## src/rtl/mdu_pkg.sv

```systemverilog
// Shared types and constants for the iterative multiply/divide unit.
package mdu_pkg;

    localparam int unsigned MDU_STEPS = 32;

    typedef enum logic [2:0] {
        MULT  = 3'd0,
        MULTU = 3'd1,
        DIV   = 3'd2,
        DIVU  = 3'd3,
        MTHI  = 3'd4,
        MTLO  = 3'd5
    } mdu_op_t;

    typedef enum logic [1:0] {
        IDLE,
        CALC,
        FIX
    } mdu_state_t;

endpackage

```

## src/rtl/mdu_step.sv

```systemverilog
// One radix-2 iteration: shift-add for multiply, restoring trial-subtract for divide.
module mdu_step #(
    parameter int unsigned WIDTH = 32
) (
    input  logic             is_div_i,
    input  logic [WIDTH-1:0] acc_hi_i,
    input  logic [WIDTH-1:0] acc_lo_i,
    input  logic [WIDTH-1:0] operand_i,
    output logic [WIDTH-1:0] acc_hi_o,
    output logic [WIDTH-1:0] acc_lo_o
);

    logic [WIDTH:0]   sum;
    logic [WIDTH:0]   shifted;
    logic [WIDTH-1:0] diff;
    logic             fits;

    always_comb begin
        // Multiply: acc_lo holds the remaining multiplier bits, product grows in from the top.
        sum = {1'b0, acc_hi_i} + {1'b0, (acc_lo_i[0] ? operand_i : '0)};

        // Divide: acc_hi is the partial remainder, acc_lo shifts dividend out / quotient in.
        shifted = {acc_hi_i, acc_lo_i[WIDTH-1]};
        fits    = shifted >= {1'b0, operand_i};
        diff    = shifted[WIDTH-1:0] - operand_i;

        if (is_div_i) begin
            acc_hi_o = fits ? diff : shifted[WIDTH-1:0];
            acc_lo_o = {acc_lo_i[WIDTH-2:0], fits};
        end else begin
            acc_hi_o = sum[WIDTH:1];
            acc_lo_o = {sum[0], acc_lo_i[WIDTH-1:1]};
        end
    end

endmodule

```

## src/rtl/mult_div_unit.sv

```systemverilog
// Iterative MULT/MULTU/DIV/DIVU unit owning the HI/LO registers, with MTHI/MTLO writes.
module mult_div_unit
    import mdu_pkg::*;
#(
    parameter int unsigned WIDTH = 32
) (
    input  logic             clk,
    input  logic             reset,
    input  logic [WIDTH-1:0] a,
    input  logic [WIDTH-1:0] b,
    input  mdu_op_t          op,
    input  logic             start,
    input  logic             cancel,
    output logic             busy,
    output logic             done,
    output logic [WIDTH-1:0] hi,
    output logic [WIDTH-1:0] lo
);

    localparam int unsigned CntW = $clog2(WIDTH);

    mdu_state_t       state_q, state_d;
    logic [CntW-1:0]  cnt_q, cnt_d;
    logic [WIDTH-1:0] acc_hi_q, acc_hi_d;
    logic [WIDTH-1:0] acc_lo_q, acc_lo_d;
    logic [WIDTH-1:0] opnd_q, opnd_d;
    logic             is_div_q, is_div_d;
    logic             neg_q_q, neg_q_d;
    logic             neg_r_q, neg_r_d;
    logic [WIDTH-1:0] hi_q, hi_d;
    logic [WIDTH-1:0] lo_q, lo_d;
    logic             busy_q, busy_d;
    logic             done_q, done_d;

    logic             is_arith, is_signed, op_div, div_zero, a_neg, b_neg;
    logic [WIDTH-1:0] mag_a, mag_b;
    logic [WIDTH-1:0] step_hi, step_lo;
    logic [2*WIDTH-1:0] prod, prod_fix;

    mdu_step #(
        .WIDTH(WIDTH)
    ) u_step (
        .is_div_i (is_div_q),
        .acc_hi_i (acc_hi_q),
        .acc_lo_i (acc_lo_q),
        .operand_i(opnd_q),
        .acc_hi_o (step_hi),
        .acc_lo_o (step_lo)
    );

    always_ff @(posedge clk or negedge reset) begin
        if (!reset) begin
            state_q <= IDLE;
        end else begin
            state_q <= state_d;
        end
    end

    always_ff @(posedge clk or negedge reset) begin
        if (!reset) begin
            cnt_q    <= '0;
            acc_hi_q <= '0;
            acc_lo_q <= '0;
            opnd_q   <= '0;
            is_div_q <= 1'b0;
            neg_q_q  <= 1'b0;
            neg_r_q  <= 1'b0;
            hi_q     <= '0;
            lo_q     <= '0;
            busy_q   <= 1'b0;
            done_q   <= 1'b0;
        end else begin
            cnt_q    <= cnt_d;
            acc_hi_q <= acc_hi_d;
            acc_lo_q <= acc_lo_d;
            opnd_q   <= opnd_d;
            is_div_q <= is_div_d;
            neg_q_q  <= neg_q_d;
            neg_r_q  <= neg_r_d;
            hi_q     <= hi_d;
            lo_q     <= lo_d;
            busy_q   <= busy_d;
            done_q   <= done_d;
        end
    end

    always_comb begin
        state_d = state_q;
        unique case (state_q)
            IDLE: if (start && !cancel && is_arith) state_d = CALC;
            CALC: begin
                if (cancel) begin
                    state_d = IDLE;
                end else if (cnt_q == '0) begin
                    state_d = FIX;
                end
            end
            FIX:     state_d = IDLE;
            default: state_d = IDLE;
        endcase
    end

    always_comb begin
        is_arith  = (op == MULT) || (op == MULTU) || (op == DIV) || (op == DIVU);
        is_signed = (op == MULT) || (op == DIV);
        op_div    = (op == DIV) || (op == DIVU);
        div_zero  = op_div && (b == '0);
        a_neg     = is_signed && a[WIDTH-1];
        b_neg     = is_signed && b[WIDTH-1];
        // Divide by zero keeps the raw dividend so the remainder comes out as a unchanged.
        mag_a     = (a_neg && !div_zero) ? -a : a;
        mag_b     = b_neg ? -b : b;

        prod      = {acc_hi_q, acc_lo_q};
        prod_fix  = neg_q_q ? -prod : prod;

        cnt_d    = cnt_q;
        acc_hi_d = acc_hi_q;
        acc_lo_d = acc_lo_q;
        opnd_d   = opnd_q;
        is_div_d = is_div_q;
        neg_q_d  = neg_q_q;
        neg_r_d  = neg_r_q;
        hi_d     = hi_q;
        lo_d     = lo_q;
        done_d   = 1'b0;

        unique case (state_q)
            IDLE: begin
                if (start && !cancel) begin
                    if (is_arith) begin
                        cnt_d    = CntW'(WIDTH - 1);
                        acc_hi_d = '0;
                        acc_lo_d = op_div ? mag_a : mag_b;
                        opnd_d   = op_div ? mag_b : mag_a;
                        is_div_d = op_div;
                        neg_q_d  = !div_zero && (a_neg != b_neg);
                        neg_r_d  = !div_zero && a_neg;
                    end else if (op == MTHI) begin
                        hi_d = a;
                    end else if (op == MTLO) begin
                        lo_d = a;
                    end
                end
            end
            CALC: begin
                if (!cancel) begin
                    acc_hi_d = step_hi;
                    acc_lo_d = step_lo;
                    if (cnt_q != '0) cnt_d = cnt_q - CntW'(1);
                end
            end
            FIX: begin
                if (!cancel) begin
                    done_d = 1'b1;
                    if (is_div_q) begin
                        lo_d = neg_q_q ? -acc_lo_q : acc_lo_q;
                        hi_d = neg_r_q ? -acc_hi_q : acc_hi_q;
                    end else begin
                        hi_d = prod_fix[2*WIDTH-1:WIDTH];
                        lo_d = prod_fix[WIDTH-1:0];
                    end
                end
            end
            default: ;
        endcase

        busy_d = (state_d != IDLE);
    end

    assign busy = busy_q;
    assign done = done_q;
    assign hi   = hi_q;
    assign lo   = lo_q;

endmodule

```

## config.mk

```make
export PLATFORM = ihp-sg13g2
export DESIGN_NAME = mult_div_unit
export DESIGN_NICKNAME = d
export VERILOG_FILES = /design/src/rtl/mdu_pkg.sv /design/src/rtl/mdu_step.sv /design/src/rtl/mult_div_unit.sv
export SDC_FILE = /design/constraint.sdc
export NUM_CORES = 1
export LEC_CHECK = 0
export ABC_AREA = 1
export BUFFER_PORTS_ARGS = -buffer_cell sg13g2_buf_1
export CAP_MARGIN = 15
export CORE_ASPECT_RATIO = 1.75
export CORE_MARGIN = 22
export CORE_UTILIZATION = 55
export DETAILED_ROUTE_END_ITERATION = 10
export PLACE_DENSITY = 0.85
export SETUP_SLACK_MARGIN = 0.2
export SKIP_LAST_GASP = 1
export SLEW_MARGIN = 10
export SYNTH_ARGS = -nofsm -noshare
export SYNTH_HDL_FRONTEND = slang
export SYNTH_SLANG_ARGS = --single-unit
```

## constraint.sdc

```tcl
create_clock -name clk -period 5.1 [get_ports clk]
set_input_delay 0.765 -clock clk [delete_from_list [all_inputs] [get_ports clk]]
set_output_delay 0.765 -clock clk [all_outputs]
set_load 0.05 [all_outputs]
```

==> results.ini, run 1 <==
[critical_path]
r2r-start = acc_lo_q[0]$_DFFE_PN0P_
cp_top_family = simple AND/OR/NAND/NOR gates
crit_fanout = 7
max_stage_delay_ns = 0.26
cp_common_cell = nor2_2
critPathKind = reg2reg
cp-start-kind = register
r2r_end = hi[31]$_DFFE_PN0P_
cp_data_arrival_time_ns = 4.59
end_kind = register
critPathRequiredTime_ns = 5.26
reg2regPathDepth = 42
crit_buf_inv = 6
reg2reg_slack_ns = 0.67
slowest_stage = o21ai_1

[sta]
slew_viol_final = 0
fin_crit_sh_pct = 86.8
fmax_mhz = 226
hold_violations = 0
fanout_violations = 1
fin_crit_ns = 4.43
tns_ns = 0
hold-worst-slack_ns = 0.293
worstMarginPinSlew_ns = 0.504
finalSetupViolations = 0
rsz0062_at_grt = false
maxSlewHeadroom_pct = 79.9
setup_ws_ns = 0.672
skew_ns = 0.00763

[global_route]
use_metal4_pct = 2.56
grt_max_degree = 17
track_usage_pct = 12.8
grt_use_metal3_pct = 16.9
grt_pass1_wl_um = 101000
gr-total-overflow = 0
grt_busiest_layer = Metal2
metal2_usage_pct = 33.9
antenna_found_initial = 0
grt_pass1_vias = 14600

[power_and_ir_drop]
p_int_mw = 4.60
p_clk_share_pct = 26.9
p_sw_share_pct = 36.5
power_frac_comb_pct = 37.4
pwr_density_cell_nw_per_um2 = 252
switchingPower_mw = 2.64
ir_worst_vdd_uv = 6330
leakage_nw = 1260
seqPwrFrac_pct = 35.7

[synth]
syn_area_sq_um = 25700
synth.distinct_cells = 31
syn-num-nets = 2267
ys_seq_area_share_pct = 32.7
synth_warnings = 1
synth_area_leaders = dfrbpq_1, a21oi_1, o21ai_1, nand2_1, inv_1
yosys.area.top_type_share_pct = 32.7
syn_area_per_cell_sq_um = 11.7
synth-seq-cells = 172
synth_top_area_cell = dfrbpq_1
synth_cells = 2196
yosys_most_used_dff = dfrbpq_1

[placed_design]
port_buffers = 136
place_area_sq_um = 26500
pre_cts_ws_ns = 0.586
hpwl_um = 53900
dpl.cell_count = 2305
globalplace.congestion = 0.545

[floorplan]
die_height_um = 330
start_util_pct = 55.6
die_x_um = 208
io_pins = 137
taps = 0
rows = 75
core_area_sq_um = 46300
die_area_sq_um = 68500

[finish]
fin_nets = 2427
regArea_sq_um = 8430
nFillCells = 2461
final_cells = 2366
fin_area_sq_um = 28800
diodes = 0
synthToLayoutAreaGrowth_pct = 11.7
drive_gt1_share_pct = 3.93
multiInputGateArea_sq_um = 14300

[routing]
vias = 16300
dr.pass1.iters = 5
first_iter_violations = 1570
wl_metal4_um = 10000
ant_nets = 0
drc = 0
wl_per_cell_um = 28.1
route.metal3.wl_um = 24900
totalWireLength_um = 66400
via_per_inst = 6.88
drt-metal2-wl_um = 31500

[min_path]
worstHoldEndpoint = hi[16]$_DFFE_PN0P_
hp-class = reg2reg
holdPathStages = 2
hold_start = hi[16]$_DFFE_PN0P_

[flow_run]
maxCapViolations = 0

[clocking]
cts_tree = done
cts_buffer_depth = 3
ctsRootBufferMaster = buf_16
cts_resized = 0
post-cts-setup-buffers = 0
ctsHoldBuffers = 0
path_clk_slew_ns = 0.02
clock_sinks = 172
clkLatencyLatePin_ns = 0.30
numCtsBuffers = 49
cts-htree-levels = 5

[status]
violations = fanout limit
status = complete, but fails checks

-- cells by family after synthesis --
group,share of synthesized area (%)
XOR/XNOR,4.74
multiplexers,0.0705
buffers and inverters,11.8
AO/OA/AOI/OAI,23.8
flip-flops,32.7
AND/OR/NAND/NOR,26.9
-- how the worst max path moves through the flow --
stage | end | from | cells past startpoint
after floorplan | acc_lo_q[31]$_DFFE_PN0P_ | a[1] | 32
after detailed placement | acc_lo_q[31]$_DFFE_PN0P_ | b[0] | 33
after CTS | hi[31]$_DFFE_PN0P_ | acc_lo_q[0]$_DFFE_PN0P_ | 42
final | hi[31]$_DFFE_PN0P_ | acc_lo_q[0]$_DFFE_PN0P_ | 42
after global placement | acc_lo_q[31]$_DFFE_PN0P_ | b[0] | 32
after global routing | acc_hi_q[30]$_DFFE_PN0P_ | acc_hi_q[0]$_DFFE_PN0P_ | 39
-- layout make-up --
| type | instances | area share (%) |
|---|---|---|
| clock inverter | 12 | 0.227 |
| sequential | 172 | 29.3 |
| timing repair buffer | 309 | 7.81 |
| clock buffer | 49 | 7.73 |
| inverter | 275 | 5.26 |
| multi-input combinational | 1549 | 49.7 |
-- tightest hold or removal path: cells and delay by family (launching register included) --
kind / cells / cell delay (ns)
DFF: 1 / 0.17
AOI/OAI and AO/OA: 1 / 0.05
buffers and inverters: 1 / 0.03
-- power groups by stage --
stage / clock network (mW) / logic [mW] / registers [mW]
after detailed placement: 0 / 2.63 / 2.59
after CTS: 1.95 / 2.66 / 2.59
after global placement: 0 / 2.55 / 2.58
after global routing: 2.01 / 2.97 / 2.63
final: 1.95 / 2.71 / 2.59
after floorplan: 0 / 1.93 / 2.66
-- registers in the layout, summed over array words and instances (netlist names) --
register and cells:
acc_hi_q 32, acc_lo_q 32, hi 32, lo 32, opnd_q 32, cnt_q 5, state_q 2, busy 1
done 1, is_div_q 1, neg_q_q 1, neg_r_q 1
-- metrics by stage --
step	util [%]	total power, mW
global placement	57.2	5.13
detailed placement	57.2	5.23
CTS	62.2	7.20
finish	62.2	7.25
floorplan	-	4.59
global route	62.2	7.61
-- layout by cell type (no fill, tap or decap), types with 13 or more instances in the layout --
cell type / Yosys / layout
nor3_1: 39 / 39
buf_1: 193 / 307
dfrbpq_1: 172 / 172
nor2b_1: 33 / 33
o21ai_1: 235 / 235
nand2_1: 264 / 264
buf_16: 0 / 49
xor2_1: 20 / 20
nand3_1: 159 / 159
inv_1: 268 / 280
a21oi_1: 260 / 260
nand3b_1: 55 / 55
nand2b_1: 25 / 25
nor2_2: 16 / 16
a21o_1: 13 / 13
nor2_1: 195 / 195
a22oi_1: 126 / 126
xnor2_1: 64 / 64
-- metal layers --
layer   part of all wire, %  vias to the layer above
Metal1                    -                     7755
Metal2                   47                     7284
Metal3                   38                     1240
Metal4                   15                       10
Metal5                0.036                        -
-- cells in the mapped netlist (8+ instances only) --
library cell and n:
nor4_1 8, nand3_1 159, inv_1 268, xnor2_1 64, a21oi_1 260, nor2b_1 33, buf_1 193, a22oi_1 126
a21o_1 13, nor2_1 195, o21ai_1 235, nor2_2 16, nand2b_1 25, xor2_1 20, nand3b_1 55, nand2_1 264
nand2_2 12, dfrbpq_1 172, nor3_1 39
(Power assumes the default switching activity.)
==> inputs of run 2 (changes only) <==
--- a/config.mk
+++ b/config.mk
@@ -12,10 +12,12 @@
 export CORE_MARGIN = 22
 export CORE_UTILIZATION = 55
 export DETAILED_ROUTE_END_ITERATION = 10
+export GPL_TIMING_DRIVEN = 0
 export PLACE_DENSITY = 0.85
+export REMOVE_ABC_BUFFERS = 1
 export SETUP_SLACK_MARGIN = 0.2
 export SKIP_LAST_GASP = 1
-export SLEW_MARGIN = 10
+export SLEW_MARGIN = 40
 export SYNTH_ARGS = -nofsm -noshare
 export SYNTH_HDL_FRONTEND = slang
 export SYNTH_SLANG_ARGS = --single-unit
==> run 2 against run 1 <==
Net effect:
- the flow still finishes with violations (fanout limit)
- hold slack lost 0.00076 ns
- die area unchanged
- clock skew grew 0.0019 ns
- non-clock buffer count is 65 higher
- final cell count grew 2.7%
- via count is 8.4% higher
- critical path depth down 4
- critical path type is now in2reg
- critical endpoint is now acc_lo_q[31]$_DFFE_PN0P_
- largest power group unchanged
- highest routed layer unchanged
==> results.ini, run 2 (synthesized netlist as in run 1, its figures left out) <==
[clocking]
clock_sinks = 172  ; unchanged
cts_buffer_depth = 3  ; unchanged
numCtsBuffers = 49  ; unchanged
path_clk_slew_ns = 0.02  ; about the same
cts-htree-levels = 5  ; unchanged
ctsHoldBuffers = 0  ; unchanged
clkLatencyLatePin_ns = 0.30  ; about the same
cts_tree = done
ctsRootBufferMaster = buf_16

[sta]
fmax_mhz = 205  ; -9.3%
tns_ns = 0  ; unchanged
worstMarginPinSlew_ns = 0.346  ; -0.157 ns
rsz0062_at_grt = true
fin_crit_sh_pct = 95.7  ; +8.9 points
finalSetupViolations = 0  ; unchanged
hold_violations = 0  ; unchanged
maxSlewHeadroom_pct = 86.2  ; +6.3 points
fin_crit_ns = 4.88  ; +0.453 ns
skew_ns = 0.00956  ; +0.00193 ns
fanout_violations = 1  ; unchanged
slew_viol_final = 0  ; unchanged

[placed_design]
hpwl_um = 57300  ; +6.3%
globalplace.congestion = 0.530  ; -2.6%
port_buffers = 136  ; unchanged

[floorplan]
taps = 0  ; unchanged
core_area_sq_um = 46300  ; unchanged
io_pins = 137  ; unchanged
start_util_pct = 55.6  ; unchanged
die_x_um = 208  ; unchanged
die_height_um = 330  ; unchanged
die_area_sq_um = 68500  ; unchanged
rows = 75  ; unchanged

[routing]
vias = 17700  ; +8.4%
ant_nets = 0  ; unchanged
first_iter_violations = 1706  ; +8.7%
dr.pass1.iters = 7  ; +2
wl_per_cell_um = 30.7  ; +9.5%
totalWireLength_um = 74700  ; +12%
drc = 0  ; unchanged
via_per_inst = 7.26  ; +5.5%

[global_route]
grt_pass1_vias = 15500  ; +5.8%
antenna_found_initial = 0  ; unchanged
track_usage_pct = 14.1  ; +1.3 points
grt_max_degree = 17  ; unchanged
grt_pass1_wl_um = 110000  ; +9.4%
gr-total-overflow = 0  ; unchanged

[power_and_ir_drop]
ir_worst_vdd_uv = 5460  ; -14%
pwr_density_cell_nw_per_um2 = 251  ; -0.37%
leakage_nw = 1250  ; -1.2%

[status]
status = complete, but fails checks
violations = fanout limit

[finish]
nFillCells = 2347  ; -4.6%
layout_common_cells = buf_1, inv_1, nand2_1
fin_nets = 2492  ; +2.7%
diodes = 0  ; unchanged
drive_gt1_share_pct = 4.69  ; +0.76 points
synthToLayoutAreaGrowth_pct = 14.1
final_util_pct = 63.5  ; +1.3 points
layout_commonest_cell = buf_1

[critical_path]
cp_common_cell = nor2_2
critPathKind = in2reg
max_stage_delay_ns = 0.18  ; -0.08 ns
crit_fanout = 8  ; +1
end_kind = register
cp_data_arrival_time_ns = 5.04  ; +0.45 ns
critPathRequiredTime_ns = 5.26  ; about the same
slowest_stage = nand3_1
cp-start-kind = primary input

[min_path]
hp-class = reg2reg

[flow_run]
maxCapViolations = 0  ; unchanged

run 2: cell count changes in the layout (fill, tap and decap cells not counted), moves of 2 or more:
cell,change
buf_8,+2
nor2_2,+8
a21oi_2,+3
buf_1,+58
buf_4,+6
nor2_1,-8
a21oi_1,-3
run 2: final cells by class:
cell class | count | area (sq um) | area share [%]
clock inverter | 12 | 65.3 | 0.222
sequential | 172 | 8430 | 28.7
clock buffer | 49 | 2220 | 7.57
timing repair buffer | 374 | 2790 | 9.51
multi-input combinational | 1549 | 14300 | 48.8
inverter | 275 | 1520 | 5.16
run 2: through the flow:
step	cells	setup slack [ns]	hold WS, ns	total power [mW]	cell area [sq um]
6_report	2431	0.219	0.292	7.37	29400
5_1_grt	2431	-0.0112	0.306	7.70	29400
4_1_cts	2408	0.212	0.291	7.25	29100
3_5_place_dp	2340	-0.590	0.284	5.26	26700
3_3_place_gp	2132	-2.89	0.280	5.13	25200
2_1_floorplan	1996	0.399	0.282	4.46	24200
run 2: repair_timing:
action | CTS | global route
setup endpoints to repair | 20 | 27
resized for setup | 13 | 17
pin swaps | 3 | 16
cloned | 0 | 0
setup buffers | 7 | 23
hold endpoints to repair | 0 | 0
run 2: worst paths after layout:
kind	from	to	slack [ns]	depth (start not counted)
setup / recovery	b[0]	acc_lo_q[31]$_DFFE_PN0P_	0.22	38
hold / removal	lo[2]$_DFFE_PN0P_	lo[2]$_DFFE_PN0P_	0.29	2
setup reg to reg	acc_lo_q[0]$_DFFE_PN0P_	hi[29]$_DFFE_PN0P_	0.38	45
hold reg to reg	lo[2]$_DFFE_PN0P_	lo[2]$_DFFE_PN0P_	0.29	2
max in group asynchronous	reset	hi[6]$_DFFE_PN0P_	3.20	6
min in group asynchronous	reset	hi[16]$_DFFE_PN0P_	0.96	2
run 2: layer usage:
layer / wire (um) / vias to the layer above / GRT usage (%)
Metal5: 263 / - / 0
Metal1: - / 7888 / -
Metal3: 29400 / 1760 / 19.6
Metal2: 31900 / 7959 / 35.7
Metal4: 13100 / 48 / 3.36
run 2: report_power, final:
group          internal [mW]  total [mW]  switching [mW]
clock                   1.40        1.94           0.546
combinational          0.917        2.84            1.93
sequential              2.32        2.58           0.260
run 2: worst max-delay path: cells and delay by family:
kind | cells | cell delay, ns
and+or+nand+nor | 21 | 2.44
AOI/OAI and AO/OA | 9 | 0.88
buffers and inverters | 8 | 0.93
